$ cat src/rtl/alu_seq_if.sv
// Instruction/result handshake bundle for alu_seq.
// The source/sink side uses master; the ALU uses slave.
interface alu_seq_if #(parameter int W = 4);
  logic             in_valid;
  logic             in_ready;
  logic [2*W+2:0]   instruction;
  logic             out_valid;
  logic             out_ready;
  logic [2*W:0]     out;
  logic             err;

  modport master (output in_valid, instruction, out_ready,
                  input  in_ready, out_valid, out, err);
  modport slave  (input  in_valid, instruction, out_ready,
                  output in_ready, out_valid, out, err);
endinterface

$ cat src/rtl/alu_seq.sv
// Sequential ALU: one instruction in flight, IDLE -> EXEC -> DONE, result held until consumed.
// Build option ALU_SEQ_MUL_EN: opcode 010 runs a W-cycle shift-add multiplier instead of a combinational one.
module alu_seq #(
  parameter int W = 4
) (
  input  logic        clk,
  input  logic        rst,
  alu_seq_if.slave    bus
);
  localparam int RW = 2*W + 1;

  localparam logic [1:0] IDLE = 2'd0;
  localparam logic [1:0] EXEC = 2'd1;
  localparam logic [1:0] DONE = 2'd2;

  logic [1:0]    state;
  logic [2:0]    op;
  logic [W-1:0]  a, b;
  logic [RW-1:0] out_r;
  logic          err_r;

  logic [RW-1:0] res;
  logic          res_err;
  logic [W:0]    sum;
  logic [W+1:0]  bias_sum;
  logic [W+7:0]  scaled;

  assign bus.in_ready  = (state == IDLE);
  assign bus.out_valid = (state == DONE);
  assign bus.out       = out_r;
  assign bus.err       = err_r;

  assign sum      = {1'b0, a} + {1'b0, b};
  assign bias_sum = {2'b0, a} + {2'b0, b} + (W+2)'((1 << W) - 1);
  // Quotient is below 2^(W+5), so the narrowing to RW never drops set bits.
  assign scaled   = {bias_sum, 6'b0} / (W+8)'(7);

  always_comb begin
    res     = '0;
    res_err = 1'b0;
    case (op)
      3'b000: res = RW'(sum);
      3'b001: res = (a > b) ? RW'(a - b) : RW'(b - a);
`ifdef ALU_SEQ_MUL_EN
      3'b010: res = '0;
`else
      3'b010: res = RW'({{W{1'b0}}, a} * {{W{1'b0}}, b});
`endif
      3'b011: res = RW'(scaled);
      3'b100: res = RW'({sum, 2'b00});
      default: res_err = 1'b1;
    endcase
  end

`ifdef ALU_SEQ_MUL_EN
  localparam int CW = $clog2(W);

  logic [2*W-1:0] acc, mcand, pp;
  logic [W-1:0]   mplier;
  logic [CW-1:0]  cnt;

  assign pp = acc + (mplier[0] ? mcand : '0);
`endif

  always_ff @(posedge clk) begin
    if (rst) begin
      state  <= IDLE;
      op     <= '0;
      a      <= '0;
      b      <= '0;
      out_r  <= '0;
      err_r  <= 1'b0;
`ifdef ALU_SEQ_MUL_EN
      acc    <= '0;
      mcand  <= '0;
      mplier <= '0;
      cnt    <= '0;
`endif
    end else begin
      case (state)
        IDLE: if (bus.in_valid) begin
          op    <= bus.instruction[2*W+2:2*W];
          a     <= bus.instruction[2*W-1:W];
          b     <= bus.instruction[W-1:0];
          state <= EXEC;
`ifdef ALU_SEQ_MUL_EN
          acc    <= '0;
          mcand  <= {{W{1'b0}}, bus.instruction[2*W-1:W]};
          mplier <= bus.instruction[W-1:0];
          cnt    <= '0;
`endif
        end
        EXEC: begin
`ifdef ALU_SEQ_MUL_EN
          if (op == 3'b010) begin
            // One multiplier bit per cycle, LSB first; the last bit is folded into the result write.
            acc    <= pp;
            mcand  <= mcand << 1;
            mplier <= mplier >> 1;
            cnt    <= cnt + 1'b1;
            if (cnt == CW'(W-1)) begin
              out_r <= RW'(pp);
              err_r <= 1'b0;
              state <= DONE;
            end
          end else begin
            out_r <= res;
            err_r <= res_err;
            state <= DONE;
          end
`else
          out_r <= res;
          err_r <= res_err;
          state <= DONE;
`endif
        end
        DONE: if (bus.out_ready) state <= IDLE;
        default: state <= IDLE;
      endcase
    end
  end
endmodule

$ cat src/flat_wrapper.sv
// flat-port wrapper written by rule: the top's interface ports become plain ports
module alu_seq_flat 
#(
  parameter int W = 4
)
  (clk, rst, bus_in_valid, bus_instruction, bus_out_ready, bus_in_ready, bus_out_valid, bus_out, bus_err);
  alu_seq_if #(.W(W)) bus_i ();
  input  logic clk;
  input  logic rst;
  input wire logic [$bits(bus_i.in_valid)-1:0] bus_in_valid;
  input wire logic [$bits(bus_i.instruction)-1:0] bus_instruction;
  input wire logic [$bits(bus_i.out_ready)-1:0] bus_out_ready;
  output wire logic [$bits(bus_i.in_ready)-1:0] bus_in_ready;
  output wire logic [$bits(bus_i.out_valid)-1:0] bus_out_valid;
  output wire logic [$bits(bus_i.out)-1:0] bus_out;
  output wire logic [$bits(bus_i.err)-1:0] bus_err;
  assign bus_i.in_valid = bus_in_valid;
  assign bus_i.instruction = bus_instruction;
  assign bus_i.out_ready = bus_out_ready;
  assign bus_in_ready = bus_i.in_ready;
  assign bus_out_valid = bus_i.out_valid;
  assign bus_out = bus_i.out;
  assign bus_err = bus_i.err;
  alu_seq #(.W(W)) u_core (.clk(clk), .rst(rst), .bus(bus_i));
endmodule
$ cat config.mk
export PLATFORM = ihp-sg13g2
export DESIGN_NAME = alu_seq_flat
export DESIGN_NICKNAME = d
export VERILOG_FILES = /design/src/rtl/alu_seq_if.sv /design/src/rtl/alu_seq.sv /design/src/flat_wrapper.sv
export SDC_FILE = /design/constraint.sdc
export NUM_CORES = 1
export LEC_CHECK = 0
export BUFFER_PORTS_ARGS = -buffer_cell sg13g2_buf_4
export CAP_MARGIN = 20
export CELL_PAD_IN_SITES_DETAIL_PLACEMENT = 2
export CELL_PAD_IN_SITES_GLOBAL_PLACEMENT = 2
export CORE_MARGIN = 17
export CORE_UTILIZATION = 34
export CTS_CLUSTER_SIZE = 6
export DETAILED_ROUTE_END_ITERATION = 16
export PLACE_DENSITY_LB_ADDON = 0.1
export RECOVER_POWER = 50
export SLEW_MARGIN = 20
export SYNTH_ARGS = -nofsm -noshare
export SYNTH_HDL_FRONTEND = slang
export SYNTH_SLANG_ARGS = --single-unit
$ cat constraint.sdc
create_clock -name clk -period 1.9 [get_ports clk]
set_input_delay 0.285 -clock clk [delete_from_list [all_inputs] [get_ports clk]]
set_output_delay 0.285 -clock clk [all_outputs]
set_load 0.02 [all_outputs]
$ cat ihp-sg13g2_excerpts/config.mk
# Some lines of ihp-sg13g2/config.mk
# A value set with ?= is a default, which the design's own settings replace.
export DONT_USE_CELLS += \
sg13g2_lgcp_1 \
sg13g2_sighold \
sg13g2_slgcp_1 \
sg13g2_dfrbp_2
export MIN_ROUTING_LAYER    ?= Metal2
export MAX_ROUTING_LAYER    ?= Metal5
$ cat ihp-sg13g2_excerpts/tech.lef
# Some lines of ihp-sg13g2/lef/sg13g2_tech.lef
LAYER Metal1
  TYPE ROUTING ;
  DIRECTION HORIZONTAL ;
  PITCH 0.42 ;
  WIDTH 0.16 ;
END Metal1
LAYER Metal2
  TYPE ROUTING ;
  DIRECTION VERTICAL ;
  PITCH 0.48 ;
  WIDTH 0.20 ;
END Metal2
LAYER Metal3
  TYPE ROUTING ;
  DIRECTION HORIZONTAL ;
  PITCH 0.42 ;
  WIDTH 0.20 ;
END Metal3
LAYER Metal4
  TYPE ROUTING ;
  DIRECTION VERTICAL ;
  PITCH 0.48 ;
  WIDTH 0.20 ;
END Metal4
LAYER Metal5
  TYPE ROUTING ;
  DIRECTION HORIZONTAL ;
  PITCH 0.42 ;
  WIDTH 0.20 ;
END Metal5
# Some lines of ihp-sg13g2/lef/sg13g2_stdcell.lef
SITE CoreSite
  CLASS CORE ;
  SIZE 0.48 BY 3.78 ;
END CoreSite
$ cat ihp-sg13g2_excerpts/setRC.tcl
# Some lines of ihp-sg13g2/setRC.tcl
# kohm/um and pF/um, for estimates until the routed wires are extracted.
set_layer_rc -layer Metal2 -resistance 2.53519E-03 -capacitance 1.69121E-04
set_layer_rc -layer Metal3 -resistance 1.54329E-03 -capacitance 1.82832E-04
set_layer_rc -layer Metal4 -resistance 6.31424E-04 -capacitance 1.66454E-04
set_layer_rc -layer Metal5 -resistance 6.84051E-04 -capacitance 8.57431E-05
set_wire_rc -signal -resistance 2.07259E-03 -capacitance 1.73072E-04
set_wire_rc -clock -resistance 2.48603E-03 -capacitance 1.44812E-04
$ cat ihp-sg13g2_excerpts/cells.lib
/* Parts of the Liberty data used for synthesis and timing (excerpt, values as in the source). It
   holds, for a selection of cell families, the type with the most total area after synthesis of the
   first run. It also covers part of the worst setup path after synthesis of the first run. Some of
   that path's arcs have their delay table, with only the index points near the path's slews and
   loads. Other cells, attributes and tables are omitted. */
/* ihp-sg13g2/lib/sg13g2_stdcell_typ_1p20V_25C.lib */
library (sg13g2_stdcell_typ_1p20V_25C) {
  delay_model : table_lookup;
  capacitive_load_unit (1,pf);
  leakage_power_unit : "1pW";
  time_unit : "1ns";
  voltage_unit : "1V";
  nom_temperature : 25;
  nom_voltage : 1.2;
  operating_conditions (sg13g2_stdcell_typ_1p20V_25C) {
    process : 1;
    temperature : 25;
    voltage : 1.2;
  }
  lu_table_template (TIMING_DELAY_7x7ds1) {
    variable_1 : input_net_transition;
    variable_2 : total_output_net_capacitance;
  }
  cell (sg13g2_a21oi_1) {
    area : 9.072;
    cell_leakage_power : 114.477;
    pin (Y) {
      direction : "output";
      function : "!((A1*A2)+B1)";
      max_capacitance : 0.3;
      timing () {
        related_pin : "A1";
        timing_sense : negative_unate;
        timing_type : combinational;
        cell_fall (TIMING_DELAY_7x7ds1) {
          index_1 ("0.0186, 0.0966, 0.174");
          index_2 ("0.001, 0.0234");
          values ( \
            "0.0394872, 0.134277", \
            "0.0686326, 0.176287", \
            "0.0868663, 0.213236" \
          );
        }
      }
    }
    pin (A1) {
      direction : "input";
      capacitance : 0.00301392;
      rise_capacitance : 0.00298592;
      fall_capacitance : 0.00304192;
    }
    pin (A2) {
      direction : "input";
      capacitance : 0.00304949;
      rise_capacitance : 0.00309582;
      fall_capacitance : 0.00300316;
    }
    pin (B1) {
      direction : "input";
      capacitance : 0.00287829;
      rise_capacitance : 0.0029488;
      fall_capacitance : 0.00280779;
    }
  }
  cell (sg13g2_a21oi_2) {
    area : 14.5152;
    pin (Y) {
      direction : "output";
      function : "!((A1*A2)+B1)";
      max_capacitance : 0.6;
      timing () {
        related_pin : "A2";
        timing_sense : negative_unate;
        timing_type : combinational;
        cell_fall (TIMING_DELAY_7x7ds1) {
          index_1 ("0.0186, 0.0966, 0.174");
          index_2 ("0.001, 0.0468");
          values ( \
            "0.0407251, 0.137925", \
            "0.0687005, 0.175312", \
            "0.0866366, 0.20758" \
          );
        }
      }
    }
    pin (A1) {
      direction : "input";
      capacitance : 0.00581304;
      rise_capacitance : 0.00575811;
      fall_capacitance : 0.00586796;
    }
    pin (A2) {
      direction : "input";
      capacitance : 0.00608028;
      rise_capacitance : 0.00617136;
      fall_capacitance : 0.0059892;
    }
    pin (B1) {
      direction : "input";
      capacitance : 0.00564011;
      rise_capacitance : 0.00578165;
      fall_capacitance : 0.00549856;
    }
  }
  cell (sg13g2_buf_16) {
    area : 45.36;
    pin (X) {
      direction : "output";
      function : "A";
      max_capacitance : 4.8;
      timing () {
        related_pin : "A";
        timing_sense : positive_unate;
        timing_type : combinational;
        cell_rise (TIMING_DELAY_7x7ds1) {
          index_1 ("0.0186, 0.0966");
          index_2 ("0.001, 0.3744");
          values ( \
            "0.0559696, 0.129942", \
            "0.09361, 0.168776" \
          );
        }
      }
    }
    pin (A) {
      direction : "input";
      capacitance : 0.0170499;
      rise_capacitance : 0.0173358;
      fall_capacitance : 0.016764;
    }
  }
  cell (sg13g2_dfrbpq_1) {
    area : 48.9888;
    cell_leakage_power : 510.516;
    pin (Q) {
      direction : "output";
      function : "IQ";
      max_capacitance : 0.3;
      timing () {
        related_pin : "CLK";
        timing_sense : non_unate;
        timing_type : rising_edge;
        cell_rise (TIMING_DELAY_7x7ds1) {
          index_1 ("0.0186, 0.0966");
          index_2 ("0.001, 0.0234, 0.039");
          values ( \
            "0.156312, 0.221556, 0.264872", \
            "0.193883, 0.259702, 0.303134" \
          );
        }
      }
    }
    pin (CLK) {
      direction : "input";
      capacitance : 0.00276968;
      rise_capacitance : 0.00296935;
      fall_capacitance : 0.00253673;
    }
    pin (D) {
      direction : "input";
      capacitance : 0.00141962;
      rise_capacitance : 0.00140953;
      fall_capacitance : 0.00142972;
    }
    pin (RESET_B) {
      direction : "input";
      capacitance : 0.00508666;
      rise_capacitance : 0.00509659;
      fall_capacitance : 0.00507838;
    }
    ff (IQ,IQN) {
      clear : "RESET_B'";
      clocked_on : "CLK";
      next_state : "D";
    }
  }
  cell (sg13g2_nand2_1) {
    area : 7.2576;
    cell_leakage_power : 81.2456;
    pin (Y) {
      direction : "output";
      function : "!(A*B)";
      max_capacitance : 0.3;
    }
    pin (A) {
      direction : "input";
      capacitance : 0.00288593;
      rise_capacitance : 0.00292764;
      fall_capacitance : 0.00284422;
    }
    pin (B) {
      direction : "input";
      capacitance : 0.00297812;
      rise_capacitance : 0.00309603;
      fall_capacitance : 0.0028602;
    }
  }
  cell (sg13g2_nor2_1) {
    area : 7.2576;
    cell_leakage_power : 82.9235;
    pin (Y) {
      direction : "output";
      function : "!(A+B)";
      max_capacitance : 0.3;
    }
    pin (A) {
      direction : "input";
      capacitance : 0.00304068;
      rise_capacitance : 0.00301218;
      fall_capacitance : 0.00306918;
    }
    pin (B) {
      direction : "input";
      capacitance : 0.00291906;
      rise_capacitance : 0.00299277;
      fall_capacitance : 0.00284534;
    }
  }
  cell (sg13g2_nor2_2) {
    area : 10.8864;
    pin (Y) {
      direction : "output";
      function : "!(A+B)";
      max_capacitance : 0.3;
      timing () {
        related_pin : "A";
        timing_sense : negative_unate;
        timing_type : combinational;
        cell_rise (TIMING_DELAY_7x7ds1) {
          index_1 ("0.0186, 0.0966");
          index_2 ("0.001, 0.0234, 0.039");
          values ( \
            "0.0393946, 0.106203, 0.15156", \
            "0.0627281, 0.136898, 0.183051" \
          );
        }
      }
    }
    pin (A) {
      direction : "input";
      capacitance : 0.00580332;
      rise_capacitance : 0.0057576;
      fall_capacitance : 0.00584904;
    }
    pin (B) {
      direction : "input";
      capacitance : 0.00560432;
      rise_capacitance : 0.00575112;
      fall_capacitance : 0.00545751;
    }
  }
  cell (sg13g2_o21ai_1) {
    area : 9.072;
    cell_leakage_power : 126.64;
    pin (Y) {
      direction : "output";
      function : "!((A1+A2)*B1)";
      max_capacitance : 0.3;
    }
    pin (A1) {
      direction : "input";
      capacitance : 0.00337155;
      rise_capacitance : 0.00346418;
      fall_capacitance : 0.00327892;
    }
    pin (A2) {
      direction : "input";
      capacitance : 0.0033406;
      rise_capacitance : 0.00352754;
      fall_capacitance : 0.00315366;
    }
    pin (B1) {
      direction : "input";
      capacitance : 0.00320963;
      rise_capacitance : 0.00329962;
      fall_capacitance : 0.00311964;
    }
  }
  cell (sg13g2_or4_1) {
    area : 14.5152;
    pin (X) {
      direction : "output";
      function : "(A+B+C+D)";
      max_capacitance : 0.3;
      timing () {
        related_pin : "B";
        timing_sense : positive_unate;
        timing_type : combinational;
        cell_fall (TIMING_DELAY_7x7ds1) {
          index_1 ("0.0186, 0.0966, 0.174");
          index_2 ("0.001, 0.0234");
          values ( \
            "0.181325, 0.268258", \
            "0.207851, 0.294941", \
            "0.227657, 0.315357" \
          );
        }
      }
    }
    pin (A) {
      direction : "input";
      capacitance : 0.00258785;
      rise_capacitance : 0.00260102;
      fall_capacitance : 0.00257468;
    }
    pin (B) {
      direction : "input";
      capacitance : 0.00249715;
      rise_capacitance : 0.00253225;
      fall_capacitance : 0.00246206;
    }
    pin (C) {
      direction : "input";
      capacitance : 0.00246439;
      rise_capacitance : 0.00251537;
      fall_capacitance : 0.00241342;
    }
    pin (D) {
      direction : "input";
      capacitance : 0.00238229;
      rise_capacitance : 0.00248657;
      fall_capacitance : 0.00227801;
    }
  }
  cell (sg13g2_xnor2_1) {
    area : 14.5152;
    pin (Y) {
      direction : "output";
      function : "!(A^B)";
      max_capacitance : 0.3;
      timing () {
        related_pin : "B";
        timing_sense : non_unate;
        timing_type : combinational;
        cell_rise (TIMING_DELAY_7x7ds1) {
          index_1 ("0.0186, 0.0966, 0.174, 0.3294");
          index_2 ("0.001, 0.0234, 0.039, 0.0648");
          values ( \
            "0.04714, 0.18021, 0.270233, 0.418857", \
            "0.0754391, 0.216223, 0.306536, 0.455278", \
            "0.0931871, 0.250497, 0.341779, 0.490536", \
            "0.117208, 0.310498, 0.410206, 0.56315" \
          );
        }
      }
    }
    pin (A) {
      direction : "input";
      capacitance : 0.00562179;
      rise_capacitance : 0.00565498;
      fall_capacitance : 0.0055886;
    }
    pin (B) {
      direction : "input";
      capacitance : 0.00508831;
      rise_capacitance : 0.00510961;
      fall_capacitance : 0.00506701;
    }
  }
}
---- The excerpt's cells in the synthesized netlist of the first run ----
instances and area
  cell type         count  area (sq um)
  dfrbpq_1          23     1,126.7
  a21oi_1           50     453.6
  nand2_1           60     435.5
  o21ai_1           35     317.5
  nor2_1            36     261.3
  xnor2_1           18     261.3
  or4_1             4      58.1
  buf_16            1      45.4
  a21oi_2           1      14.5
  nor2_2            1      10.9
  other types (24)  192    1,966.4
  total             421    4,951.1

---- Slew, load and delay along the worst setup path after synthesis of the first run ----
OpenSTA, ideal clock, no wires.
launch
  kind .................................... reg-to-reg
  clock arrival at the launching flip-flop .. 0.0000 ns
arc by arc
  cell type  arc       edges         input transition (ns)  fanout  load (pF)  arc delay (ns)
  dfrbpq_1   CLK -> Q  rise -> rise  0.0000                 1       0.0173     0.1948
  buf_16     A -> X    rise -> rise  0.0798                 10      0.0288     0.0911
  xnor2_1    B -> Y    rise -> rise  0.0240                 7       0.0252     0.1931
  xnor2_1    B -> Y    rise -> rise  0.2344                 8       0.0242     0.2786
  a221oi_1   B2 -> Y   rise -> fall  0.2501                 2       0.0055     0.1399
  or4_1      B -> X    fall -> fall  0.0985                 2       0.0088     0.2387
  nor2_2     A -> Y    fall -> rise  0.0607                 7       0.0244     0.1256
  a21oi_2    A2 -> Y   rise -> fall  0.1207                 2       0.0056     0.0854
  a21o_1     A2 -> X   fall -> fall  0.0473                 1       0.0030     0.1177
  a221oi_1   A2 -> Y   fall -> rise  0.0276                 2       0.0060     0.1665
  a21oi_1    A1 -> Y   rise -> fall  0.1447                 1       0.0014     0.0822
at the end point
  arrival ................................. 1.7137 ns
  required time ........................... 1.7707 ns
  slack ................................... 0.0570 ns

==> results of run 1 <==
[layout make-up]
cell class / count / area [um^2] / share of cell area (%)
repair buffers: 145 / 1350 / 21.5
flip-flops and latches: 23 / 1140 / 18.1
tie cells: 23 / 167 / 2.65
inverters: 11 / 59.9 / 0.952
clock buffers: 5 / 72.6 / 1.15
multi-input cells: 343 / 3500 / 55.6
clock inverters: 1 / 5.44 / 0.0865
[power groups by stage]
stage	Sequential (mW)	Combinational [mW]	Clock (mW)
final	0.712	0.588	0.228
after global routing	0.714	0.646	0.258
after CTS	0.713	0.530	0.234
after detailed placement	0.719	0.491	0
after global placement	0.718	0.472	0
after floorplan	0.710	0.333	0
[layer usage]
metal | track usage [%] | vias to the layer above | wire length [um] | share of wire [%]
Metal1 | - | 1736 | - | -
Metal2 | 23.8 | 1589 | 9260 | 57
Metal3 | 12.9 | 58 | 6450 | 40
Metal4 | 0 | 0 | 460 | 2.8
Metal5 | 0 | - | 0 | 0
[critical path, stage by stage (launching register included)]
cell	delay [ns]
dfrbpq_2	0.23
xor2_1	0.21
buf_1	0.12
mux2_2	0.15
buf_1	0.11
nand3_1	0.11
a221oi_1	0.23
or4_1	0.20
a21o_1	0.11
a21oi_2	0.07
nor4_2	0.14
buf_2	0.12
a21oi_1	0.06
[logic make-up after synthesis]
family	after synthesis	synth area share [%]
mux	7	2.57
flops	23	22.8
other cells	1	0.147
simple gates	195	34.8
xor+xnor	21	6.16
compound gates	120	24.8
buf+inv	54	8.76
[registers in the layout (all words and copies together), names as in the netlist]
name	count
u_core.bus.out	9
u_core.a	4
u_core.b	4
u_core.op	3
u_core.state	2
u_core.bus.err	1
[what timing repair did]
item / CTS / global route
gates resized for setup: 27 / 24
setup buffers: 15 / 23
pin swaps: 15 / 27
cloned: 0 / 0
endpoints found under the setup margin: 8 / 8
[placed cells by master, fill, tap and decap left out, types with 3 or more instances in the layout]
cell	netlist	layout
nor4_2	2	6
nor2_1	36	35
xnor2_1	18	18
dfrbpq_2	0	6
mux2_1	7	6
nand4_1	7	7
nand2b_1	8	8
a221oi_1	16	16
nand2_1	60	57
and2_1	15	15
dfrbpq_1	23	17
a21oi_2	1	7
nand3_1	14	14
a21o_1	8	8
or2_1	7	7
and3_1	5	5
a21oi_1	50	44
nor2b_1	6	4
tiehi	1	23
buf_4	2	23
o21ai_1	35	35
xor2_1	3	3
and4_1	3	3
nand3b_1	3	3
a22oi_1	10	10
nor4_1	7	3
buf_1	35	99
or4_1	4	4
buf_8	0	8
buf_2	5	20
nor3_1	14	12
nand2_2	1	4
inv_1	11	12
[final timing paths]
check | endpoint | slack, ns | cells past startpoint
worst min-delay path | u_core.b[3] | 0.25 | 3
worst max register to register | u_core.bus.out[4] | -0.07 | 12
worst min register to register | u_core.bus.out[8] | 0.32 | 2
worst max-delay path | u_core.bus.out[4] | -0.07 | 12
[through the flow]
step                      setup TNS, ns  hold slack (ns)
after floorplan                       0            0.332
after global placement                0            0.293
after detailed placement         -0.963            0.311
after CTS                             0            0.246
after global routing              -1.35            0.243
final                            -0.372            0.248
==> flow_metrics.py, run 1 <==
metrics = {
    "yosys": {
        "postSynthAreaPerCell_um2": 11.8,
        "synthTopCellsByCount": "60 x nand2_1, 50 x a21oi_1, 36 x nor2_1",
        "synthMostInstantiatedCell": "nand2_1",
        "synth_area_leader_cell": "dfrbpq_1",
        "yosysSeqAreaShare_pct": 22.8,
        "netlist_area_um2": 4950,
        "yosysUniqueCellTypes": 34,
        "yosys.area.top_type_share_pct": 22.8,
        "yosys_warnings": 1,
        "synth_area_leaders": "dfrbpq_1 23%, a21oi_1 9.2%, nand2_1 8.8%, o21ai_1 6.4%, nor2_1 5.3%",
        "synth_seq_cells": 23,
        "synth_ff_type": "dfrbpq_1",
        "postSynthCellCount": 421,
    },
    "detailed_routing": {
        "drtIter0Drc": 217,
        "antenna_left": 0,
        "drt_first_pass_iters": 4,
        "detail_route.wl_per_cell_um": 29.3,
        "vias": 3383,
        "vias_per_cell": 6.14,
        "drc": 0,
        "routed_wirelength_um": 16200,
    },
    "worst_setup_path": {
        "worstSetupPathType": "register to register",
        "required_ns": 1.98,
        "cp_max_fo": 6,
        "crit_arrival_ns": 2.05,
        "r2r-start": "u_core.a[1]",
        "timing.critical_path.from": "u_core.a[1]",
        "start_kind": "register",
        "critPathCaptureType": "register",
    },
    "run": {
        "maxCapViolCount": 0,
    },
    "cts": {
        "clk_latency_ns": 0.20,
        "clock-sinks": 23,
        "cts_root_buffer": "buf_4",
        "cts_hold_buf": 0,
        "clk_pin_slew_ns": 0.06,
        "htreeDepth": 2,
        "cts_tree": "built",
        "cts_buffer_depth": 2,
        "cts_inserted_buffers": 5,
    },
    "pwr": {
        "power_frac_comb_pct": 38.5,
        "netSwitchingFraction_pct": 32.4,
        "total_power_mw": 1.53,
        "p_switching_mw": 0.496,
        "vdd_drop_max_mv": 5.14,
        "power_density_nw_per_um2": 243,
        "seq_power_share_pct": 46.6,
        "pwr-share-clk_pct": 14.9,
        "cell_internal_pwr_mw": 1.03,
        "p_leak_nw": 494,
    },
    "sta": {
        "drv_fanout": 0,
        "finalSetupViolCount": 8,
        "max_slew_margin_pct": 87.2,
        "period_share_pct": 104,
        "fin_worst_skew_ns": 0.0121,
        "tightest_slew_ns": 0.321,
        "rsz0062_at_grt": "yes",
        "hold_viol_final": 0,
        "setup_ws_ns": -0.0713,
        "fmax_mhz": 507,
        "slew_violations": 0,
        "post-route-min-period_ns": 1.97,
    },
    "die": {
        "start_util_pct": 35.2,
        "die_area_um2": 23900,
        "die_w_um": 155,
        "rows": 31,
        "tapCellCount": 0,
        "core_area_um2": 14100,
        "num_io_pins": 27,
        "die_h_um": 155,
    },
    "global_route": {
        "grt_usage_pct": 8.87,
        "grt_pass1_vias": 3616,
        "grt_overflow": 0,
        "grt_antenna_before_repair": 0,
        "grt_pass1_wl_um": 24600,
        "grt_max_degree": 9,
    },
    "placed_design": {
        "dp_slack_ns": -0.141,
        "hpwl_um": 12600,
        "dp.cells": 507,
        "dpl_cell_area_um2": 5730,
        "gp_congestion": 0.475,
        "io_buffers": 26,
    },
    "finish": {
        "stdcell_area_um2": 6290,
        "nets": 567,
        "areaGrowthSynthToFinish_pct": 27.0,
        "drive_gt1_share_pct": 14.7,
        "fill_cells": 1033,
        "post-route-util_pct": 44.7,
        "n_antenna_cell": 0,
        "fin_cells": 551,
    },
    "run_status": {
        "violations": "negative setup slack",
        "outcome": "finished with violations",
    },
    "worst_hold_path": {
        "hp-start": "bus_instruction[3]",
        "min_path_type": "primary input to register",
    },
}
No activity file was read; power rests on OpenSTA's default activity.
==> run 2: changes to the inputs <==
--- a/config.mk
+++ b/config.mk
@@ -13,7 +13,7 @@
 export CORE_UTILIZATION = 34
 export CTS_CLUSTER_SIZE = 6
 export DETAILED_ROUTE_END_ITERATION = 16
-export PLACE_DENSITY_LB_ADDON = 0.1
+export PLACE_DENSITY = 0.86
 export RECOVER_POWER = 50
 export SLEW_MARGIN = 20
 export SYNTH_ARGS = -nofsm -noshare
==> run 2 against run 1 <==
The flow still finishes with violations (negative setup slack). Register-to-register slack worse by 0.08 ns. Global-route usage shrank 0.062 points. Combinational power up 2%. Worst setup slack worse by 0.077 ns. Final cell count decreased by 3.1%. Flip-flop and latch count is the same. Fmax is 3.7% lower. Via count rose by 11%. Design area is 3.2% lower. First-iteration DRC count up 63%. Critical path depth down 1. Critical path type unchanged. Critical endpoint unchanged.
==> flow_metrics.py, run 2 (synthesized netlist as in run 1, its figures left out) <==
metrics = {
    "run_status": {
        "outcome": "finished with violations",
        "violations": "negative setup slack",
    },
    "cts": {
        "cts_tree": "built",
        "cts_buffer_depth": 2,
        "htreeDepth": 2,
        "cts_hold_buf": 0,
        "cts_root_buffer": "buf_4",
        "clk_latency_ns": 0.20,
        "cts_inserted_buffers": 5,
        "clk_pin_slew_ns": 0.05,
        "clock-sinks": 23,
    },
    "worst_setup_path": {
        "start_kind": "register",
        "cp_slowest_cell": "a221oi_1",
        "worstSetupPathType": "register to register",
        "cp_max_fo": 7,
        "required_ns": 1.97,
        "critPathCaptureType": "register",
        "crit_chain": "xor2_1 > buf_1 > mux2_2 > a221oi_1 > or4_1 > nor2_2 > buf_2 > nand4_1 > nand4_1 > nor4_2 > a21oi_1",
        "cpMostUsedCell": "nand4_1",
        "worst_path_largest_cell_delay_ns": 0.28,
        "worst_r2r_path_depth": 11,
        "reg2reg_slack_ns": -0.15,
        "crit_arrival_ns": 2.12,
    },
    "die": {
        "num_io_pins": 27,
        "core_area_um2": 14100,
        "rows": 31,
        "die_w_um": 155,
        "die_h_um": 155,
        "tapCellCount": 0,
        "die_area_um2": 23900,
        "start_util_pct": 35.2,
    },
    "global_route": {
        "grt_antenna_before_repair": 0,
        "grt_max_degree": 9,
        "grt_pass1_vias": 3597,
        "grt_overflow": 0,
        "grt_usage_pct": 8.81,
        "grt_pass1_wl_um": 24600,
    },
    "finish": {
        "fin_cells": 534,
        "areaGrowthSynthToFinish_pct": 23.0,
        "largest_reg_flops": 9,
        "final_common_cell": "buf_1",
        "n_antenna_cell": 0,
        "drive_gt1_share_pct": 14.8,
        "mostFrequentLayoutCells": "85 x buf_1, 57 x nand2_1, 46 x a21oi_1",
        "fill_cells": 1027,
        "nets": 550,
        "stdcell_area_um2": 6090,
    },
    "run": {
        "maxCapViolCount": 0,
    },
    "sta": {
        "rsz0062_at_grt": "yes",
        "post-route-min-period_ns": 2.05,
        "finalSetupViolCount": 7,
        "fin_worst_skew_ns": 0.00592,
        "drv_fanout": 0,
        "fmax_mhz": 488,
        "max_slew_margin_pct": 86.6,
        "setup-tns-final_ns": -0.606,
        "period_share_pct": 108,
        "hold_viol_final": 0,
        "setup_ws_ns": -0.148,
        "tightest_slew_ns": 0.337,
        "slew_violations": 0,
    },
    "detailed_routing": {
        "drc": 0,
        "drtIter0Drc": 354,
        "vias": 3759,
        "antenna_left": 0,
        "vias_per_cell": 7.04,
        "drt_first_pass_iters": 5,
        "routed_wirelength_um": 18400,
        "detail_route.wl_per_cell_um": 34.5,
    },
    "pwr": {
        "vdd_drop_max_mv": 3.22,
        "p_leak_nw": 506,
        "power_density_nw_per_um2": 253,
    },
    "placed_design": {
        "dpl_cell_area_um2": 5620,
        "hpwl_um": 12200,
        "io_buffers": 26,
        "dp_slack_ns": -0.0899,
        "gp_congestion": 0.498,
        "dp.cells": 494,
    },
    "worst_hold_path": {
        "min_path_type": "primary input to register",
        "holdPathStages": 3,
    },
}
-- run 2: changes by cell type in the layout (fill, tap and decap cells not counted), moves of 2 or more --
| cell | before | now |
|---|---|---|
| buf_1 | 99 | 85 |
| a21oi_2 | 7 | 5 |
| a21oi_1 | 44 | 46 |
| inv_2 | 0 | 2 |
| buf_8 | 8 | 4 |
| and2_2 | 0 | 2 |
| and2_1 | 15 | 13 |
| inv_1 | 12 | 10 |
-- run 2: path summary, 6_finish.rpt --
kind / start / endpoint
worst min-delay path: bus_instruction[0] / u_core.b[0]
worst max register to register: u_core.b[1] / u_core.bus.out[4]
worst max-delay path: u_core.b[1] / u_core.bus.out[4]
worst min register to register: u_core.op[0] / u_core.op[0]
-- run 2: timing repair --
item                                    in CTS  in global routing
resized for setup                           19                 36
pin swaps                                   12                 25
endpoints found under the setup margin       7                  8
setup buffers                               16                 22
-- run 2: cell type report --
| cell class | count | area (um^2) | area share (%) |
|---|---|---|---|
| tie cells | 23 | 167 | 2.74 |
| multi-input cells | 343 | 3480 | 57.2 |
| clock buffers | 5 | 72.6 | 1.19 |
| flip-flops and latches | 23 | 1140 | 18.7 |
| clock inverters | 1 | 5.44 | 0.0894 |
| repair buffers | 128 | 1160 | 19.1 |
| inverters | 11 | 63.5 | 1.04 |
-- run 2: critical path: cells and delay by family (launching register included) --
family | cells | cell delay (ns)
xor+xnor | 1 | 0.20
simple gates | 5 | 0.67
flops | 1 | 0.24
mux | 1 | 0.21
buf+inv | 2 | 0.24
compound gates | 2 | 0.38
-- run 2: through the flow --
step / hold slack [ns] / util [%] / total power, mW
floorplan: 0.332 / - / 1.04
finish: 0.257 / 43.3 / 1.54
detailed placement: 0.295 / 39.9 / 1.21
global placement: 0.289 / 39.9 / 1.18
CTS: 0.254 / 41.8 / 1.46
global route: 0.248 / 43.3 / 1.61
-- run 2: layer usage --
metal   up-vias  global-route usage (%)  wire length, um
Metal1     1704                       -                -
Metal2     1828                    24.5            10100
Metal3      218                    12.0             6440
Metal4        9                   0.248             1860
Metal5        -                       0               67
-- run 2: power breakdown --
part / switching (mW) / internal, mW
sequential: 0.0217 / 0.690
clock: 0.130 / 0.0993
combinational: 0.371 / 0.226
==> run 3: changes to the inputs <==
--- a/config.mk
+++ b/config.mk
@@ -9,11 +9,10 @@
 export CAP_MARGIN = 20
 export CELL_PAD_IN_SITES_DETAIL_PLACEMENT = 2
 export CELL_PAD_IN_SITES_GLOBAL_PLACEMENT = 2
-export CORE_MARGIN = 17
 export CORE_UTILIZATION = 34
 export CTS_CLUSTER_SIZE = 6
 export DETAILED_ROUTE_END_ITERATION = 16
-export PLACE_DENSITY = 0.86
+export PLACE_DENSITY_LB_ADDON = 0.1
 export RECOVER_POWER = 50
 export SLEW_MARGIN = 20
 export SYNTH_ARGS = -nofsm -noshare
==> run 3 against run 2 <==
The flow still finishes with violations (negative setup slack). Flip-flop and latch count unchanged. Total power fell by 1.5%. Core utilization rose by 2.0 points. Final cell count up 5.6%. Sequential share of layout area shrank 0.94 points. Via count fell by 5.9%. Global-route usage is 0.31 points higher. Fmax is 1.0% higher. Combinational power is essentially flat. Die area rose by 1.3%. Largest power group unchanged.
==> flow_metrics.py, run 3 (synthesized netlist as in run 1, its figures left out) <==
metrics = {
    "die": {
        "rows": 31,
        "core_area_um2": 14100,
        "tapCellCount": 0,
        "die_area_um2": 24200,
        "start_util_pct": 35.2,
        "die_w_um": 156,
        "die_h_um": 156,
        "num_io_pins": 27,
    },
    "finish": {
        "largest_reg_flops": 9,
        "drive_gt1_share_pct": 13.1,
        "fill_cells": 1024,
        "nets": 580,
        "mostFrequentLayoutCells": "113 x buf_1, 58 x nand2_1, 41 x a21oi_1",
        "fin_cells": 564,
        "multi_input_area_um2": 3490,
        "areaGrowthSynthToFinish_pct": 28.7,
        "post-route-util_pct": 45.3,
        "n_antenna_cell": 0,
        "final_common_cell": "buf_1",
        "final-seq-area_um2": 1130,
    },
    "sta": {
        "hold_viol_final": 0,
        "slew_violations": 0,
        "post-route-min-period_ns": 2.03,
        "tightest_slew_ns": 0.359,
        "setup_ws_ns": -0.128,
        "fmax_mhz": 493,
        "max_slew_margin_pct": 85.7,
        "rsz0062_at_grt": "yes",
        "fin_worst_skew_ns": 0.00415,
        "finalSetupViolCount": 7,
        "drv_fanout": 0,
        "period_share_pct": 107,
        "whs_ns": 0.258,
    },
    "global_route": {
        "globalRoutemetal2Util_pct": 24.3,
        "top_usage_layer": "Metal2",
        "use_metal4_pct": 0.396,
        "metal3_usage_pct": 13.1,
        "grt_max_degree": 9,
        "grt_usage_pct": 9.12,
        "grt_antenna_before_repair": 0,
        "grt_overflow": 0,
        "grt_pass1_vias": 3762,
        "grt_pass1_wl_um": 25400,
    },
    "run_status": {
        "violations": "negative setup slack",
        "outcome": "finished with violations",
    },
    "worst_setup_path": {
        "critPathCaptureType": "register",
        "start_kind": "register",
        "worstSetupPathType": "register to register",
        "cp_slowest_cell": "o21ai_1",
        "path_buf_inv": 5,
        "crit_chain": "buf_8 > a22oi_1 > buf_1 > o21ai_1 > buf_4 > buf_1 > a21oi_2 > and2_1 > o21ai_1 > buf_1 > a21o_1 > nand4_1 > nor4_2 > a21oi_1",
        "cpMostUsedCell": "buf_1",
        "cp_max_fo": 6,
        "required_ns": 1.97,
        "worst_path_largest_cell_delay_ns": 0.24,
        "crit_arrival_ns": 2.10,
        "crit_family": "compound AO/OA/AOI/OAI gates",
    },
    "pwr": {
        "vdd_drop_max_mv": 5.72,
        "p_leak_nw": 490,
        "power_density_nw_per_um2": 238,
    },
    "cts": {
        "htreeDepth": 2,
        "cts_hold_buf": 0,
        "clk_pin_slew_ns": 0.05,
        "cts_root_buffer": "buf_4",
        "cts_buffer_depth": 2,
        "cts_tree": "built",
        "clk_latency_ns": 0.19,
        "clock-sinks": 23,
        "cts_inserted_buffers": 5,
    },
    "detailed_routing": {
        "antenna_left": 0,
        "vias": 3539,
        "routed_wirelength_um": 16300,
        "vias_per_cell": 6.27,
        "drc": 0,
        "drtIter0Drc": 249,
        "detail_route.wl_per_cell_um": 29.0,
        "drt_first_pass_iters": 4,
    },
    "placed_design": {
        "io_buffers": 26,
        "dp.cells": 516,
        "gp_congestion": 0.471,
        "hpwl_um": 12500,
    },
    "run": {
        "maxCapViolCount": 0,
    },
    "worst_hold_path": {
        "min_path_type": "primary input to register",
    },
}
==> run 3: cell count changes in the layout (fill, tap and decap cells not counted), moves of 2 or more <==
cell	previous run	this run
a21oi_1	46	41
a21oi_2	5	10
buf_1	85	113
buf_2	21	18
buf_8	4	8
dfrbpq_1	17	21
dfrbpq_2	6	2
inv_1	10	12
inv_2	2	0
==> run 3: repair_timing <==
action | CTS | global route
setup endpoints to repair | 6 | 8
setup buffers | 26 | 17
resized for setup | 10 | 26
pin swaps | 13 | 19
==> run 3: tightest hold or removal path, stage by stage <==
cell and delay [ns]:
buf_4 0.06, nand2_1 0.03, a21oi_1 0.05
==> run 3: cell type report <==
| cell class | instances | area share (%) |
|---|---|---|
| multi-input combinational | 343 | 54.7 |
| timing repair buffer | 158 | 22.7 |
| inverter | 11 | 0.940 |
| clock inverter | 1 | 0.0854 |
| clock buffer | 5 | 1.14 |
| tie | 23 | 2.62 |
| sequential | 23 | 17.7 |
==> run 3: final timing paths <==
check	start	end	slack, ns	depth (start not counted)
setup / recovery	u_core.b[1]	u_core.bus.out[4]	-0.13	14
hold / removal	bus_instruction[4]	u_core.a[0]	0.26	3
setup reg to reg	u_core.b[1]	u_core.bus.out[4]	-0.13	14
hold reg to reg	u_core.bus.out[8]	u_core.bus.out[8]	0.31	2
==> run 3: power by group <==
part | switching [mW] | total [mW] | internal (mW)
Sequential | 0.0176 | 0.707 | 0.689
Clock | 0.114 | 0.213 | 0.0989
Combinational | 0.352 | 0.596 | 0.244
Total | 0.483 | 1.52 | 1.03
==> run 3: layer usage <==
layer   part of all wire (%)  routed length (um)
Metal5                     0                   0
Metal4                   3.5                 569
Metal3                    40                6530
Metal2                    57                9240
==> run 3: stage by stage <==
| stage | setup TNS, ns | setup WS, ns | power, mW | cell area [um^2] |
|---|---|---|---|---|
| global placement | -0.342 | -0.164 | 1.21 | 5850 |
| floorplan | 0 | 0.0570 | 1.04 | 5110 |
| detailed placement | -0.715 | -0.191 | 1.23 | 5850 |
| CTS | 0 | 0.000335 | 1.48 | 6180 |
| global route | -1.46 | -0.227 | 1.60 | 6370 |
| finish | -0.633 | -0.128 | 1.52 | 6370 |
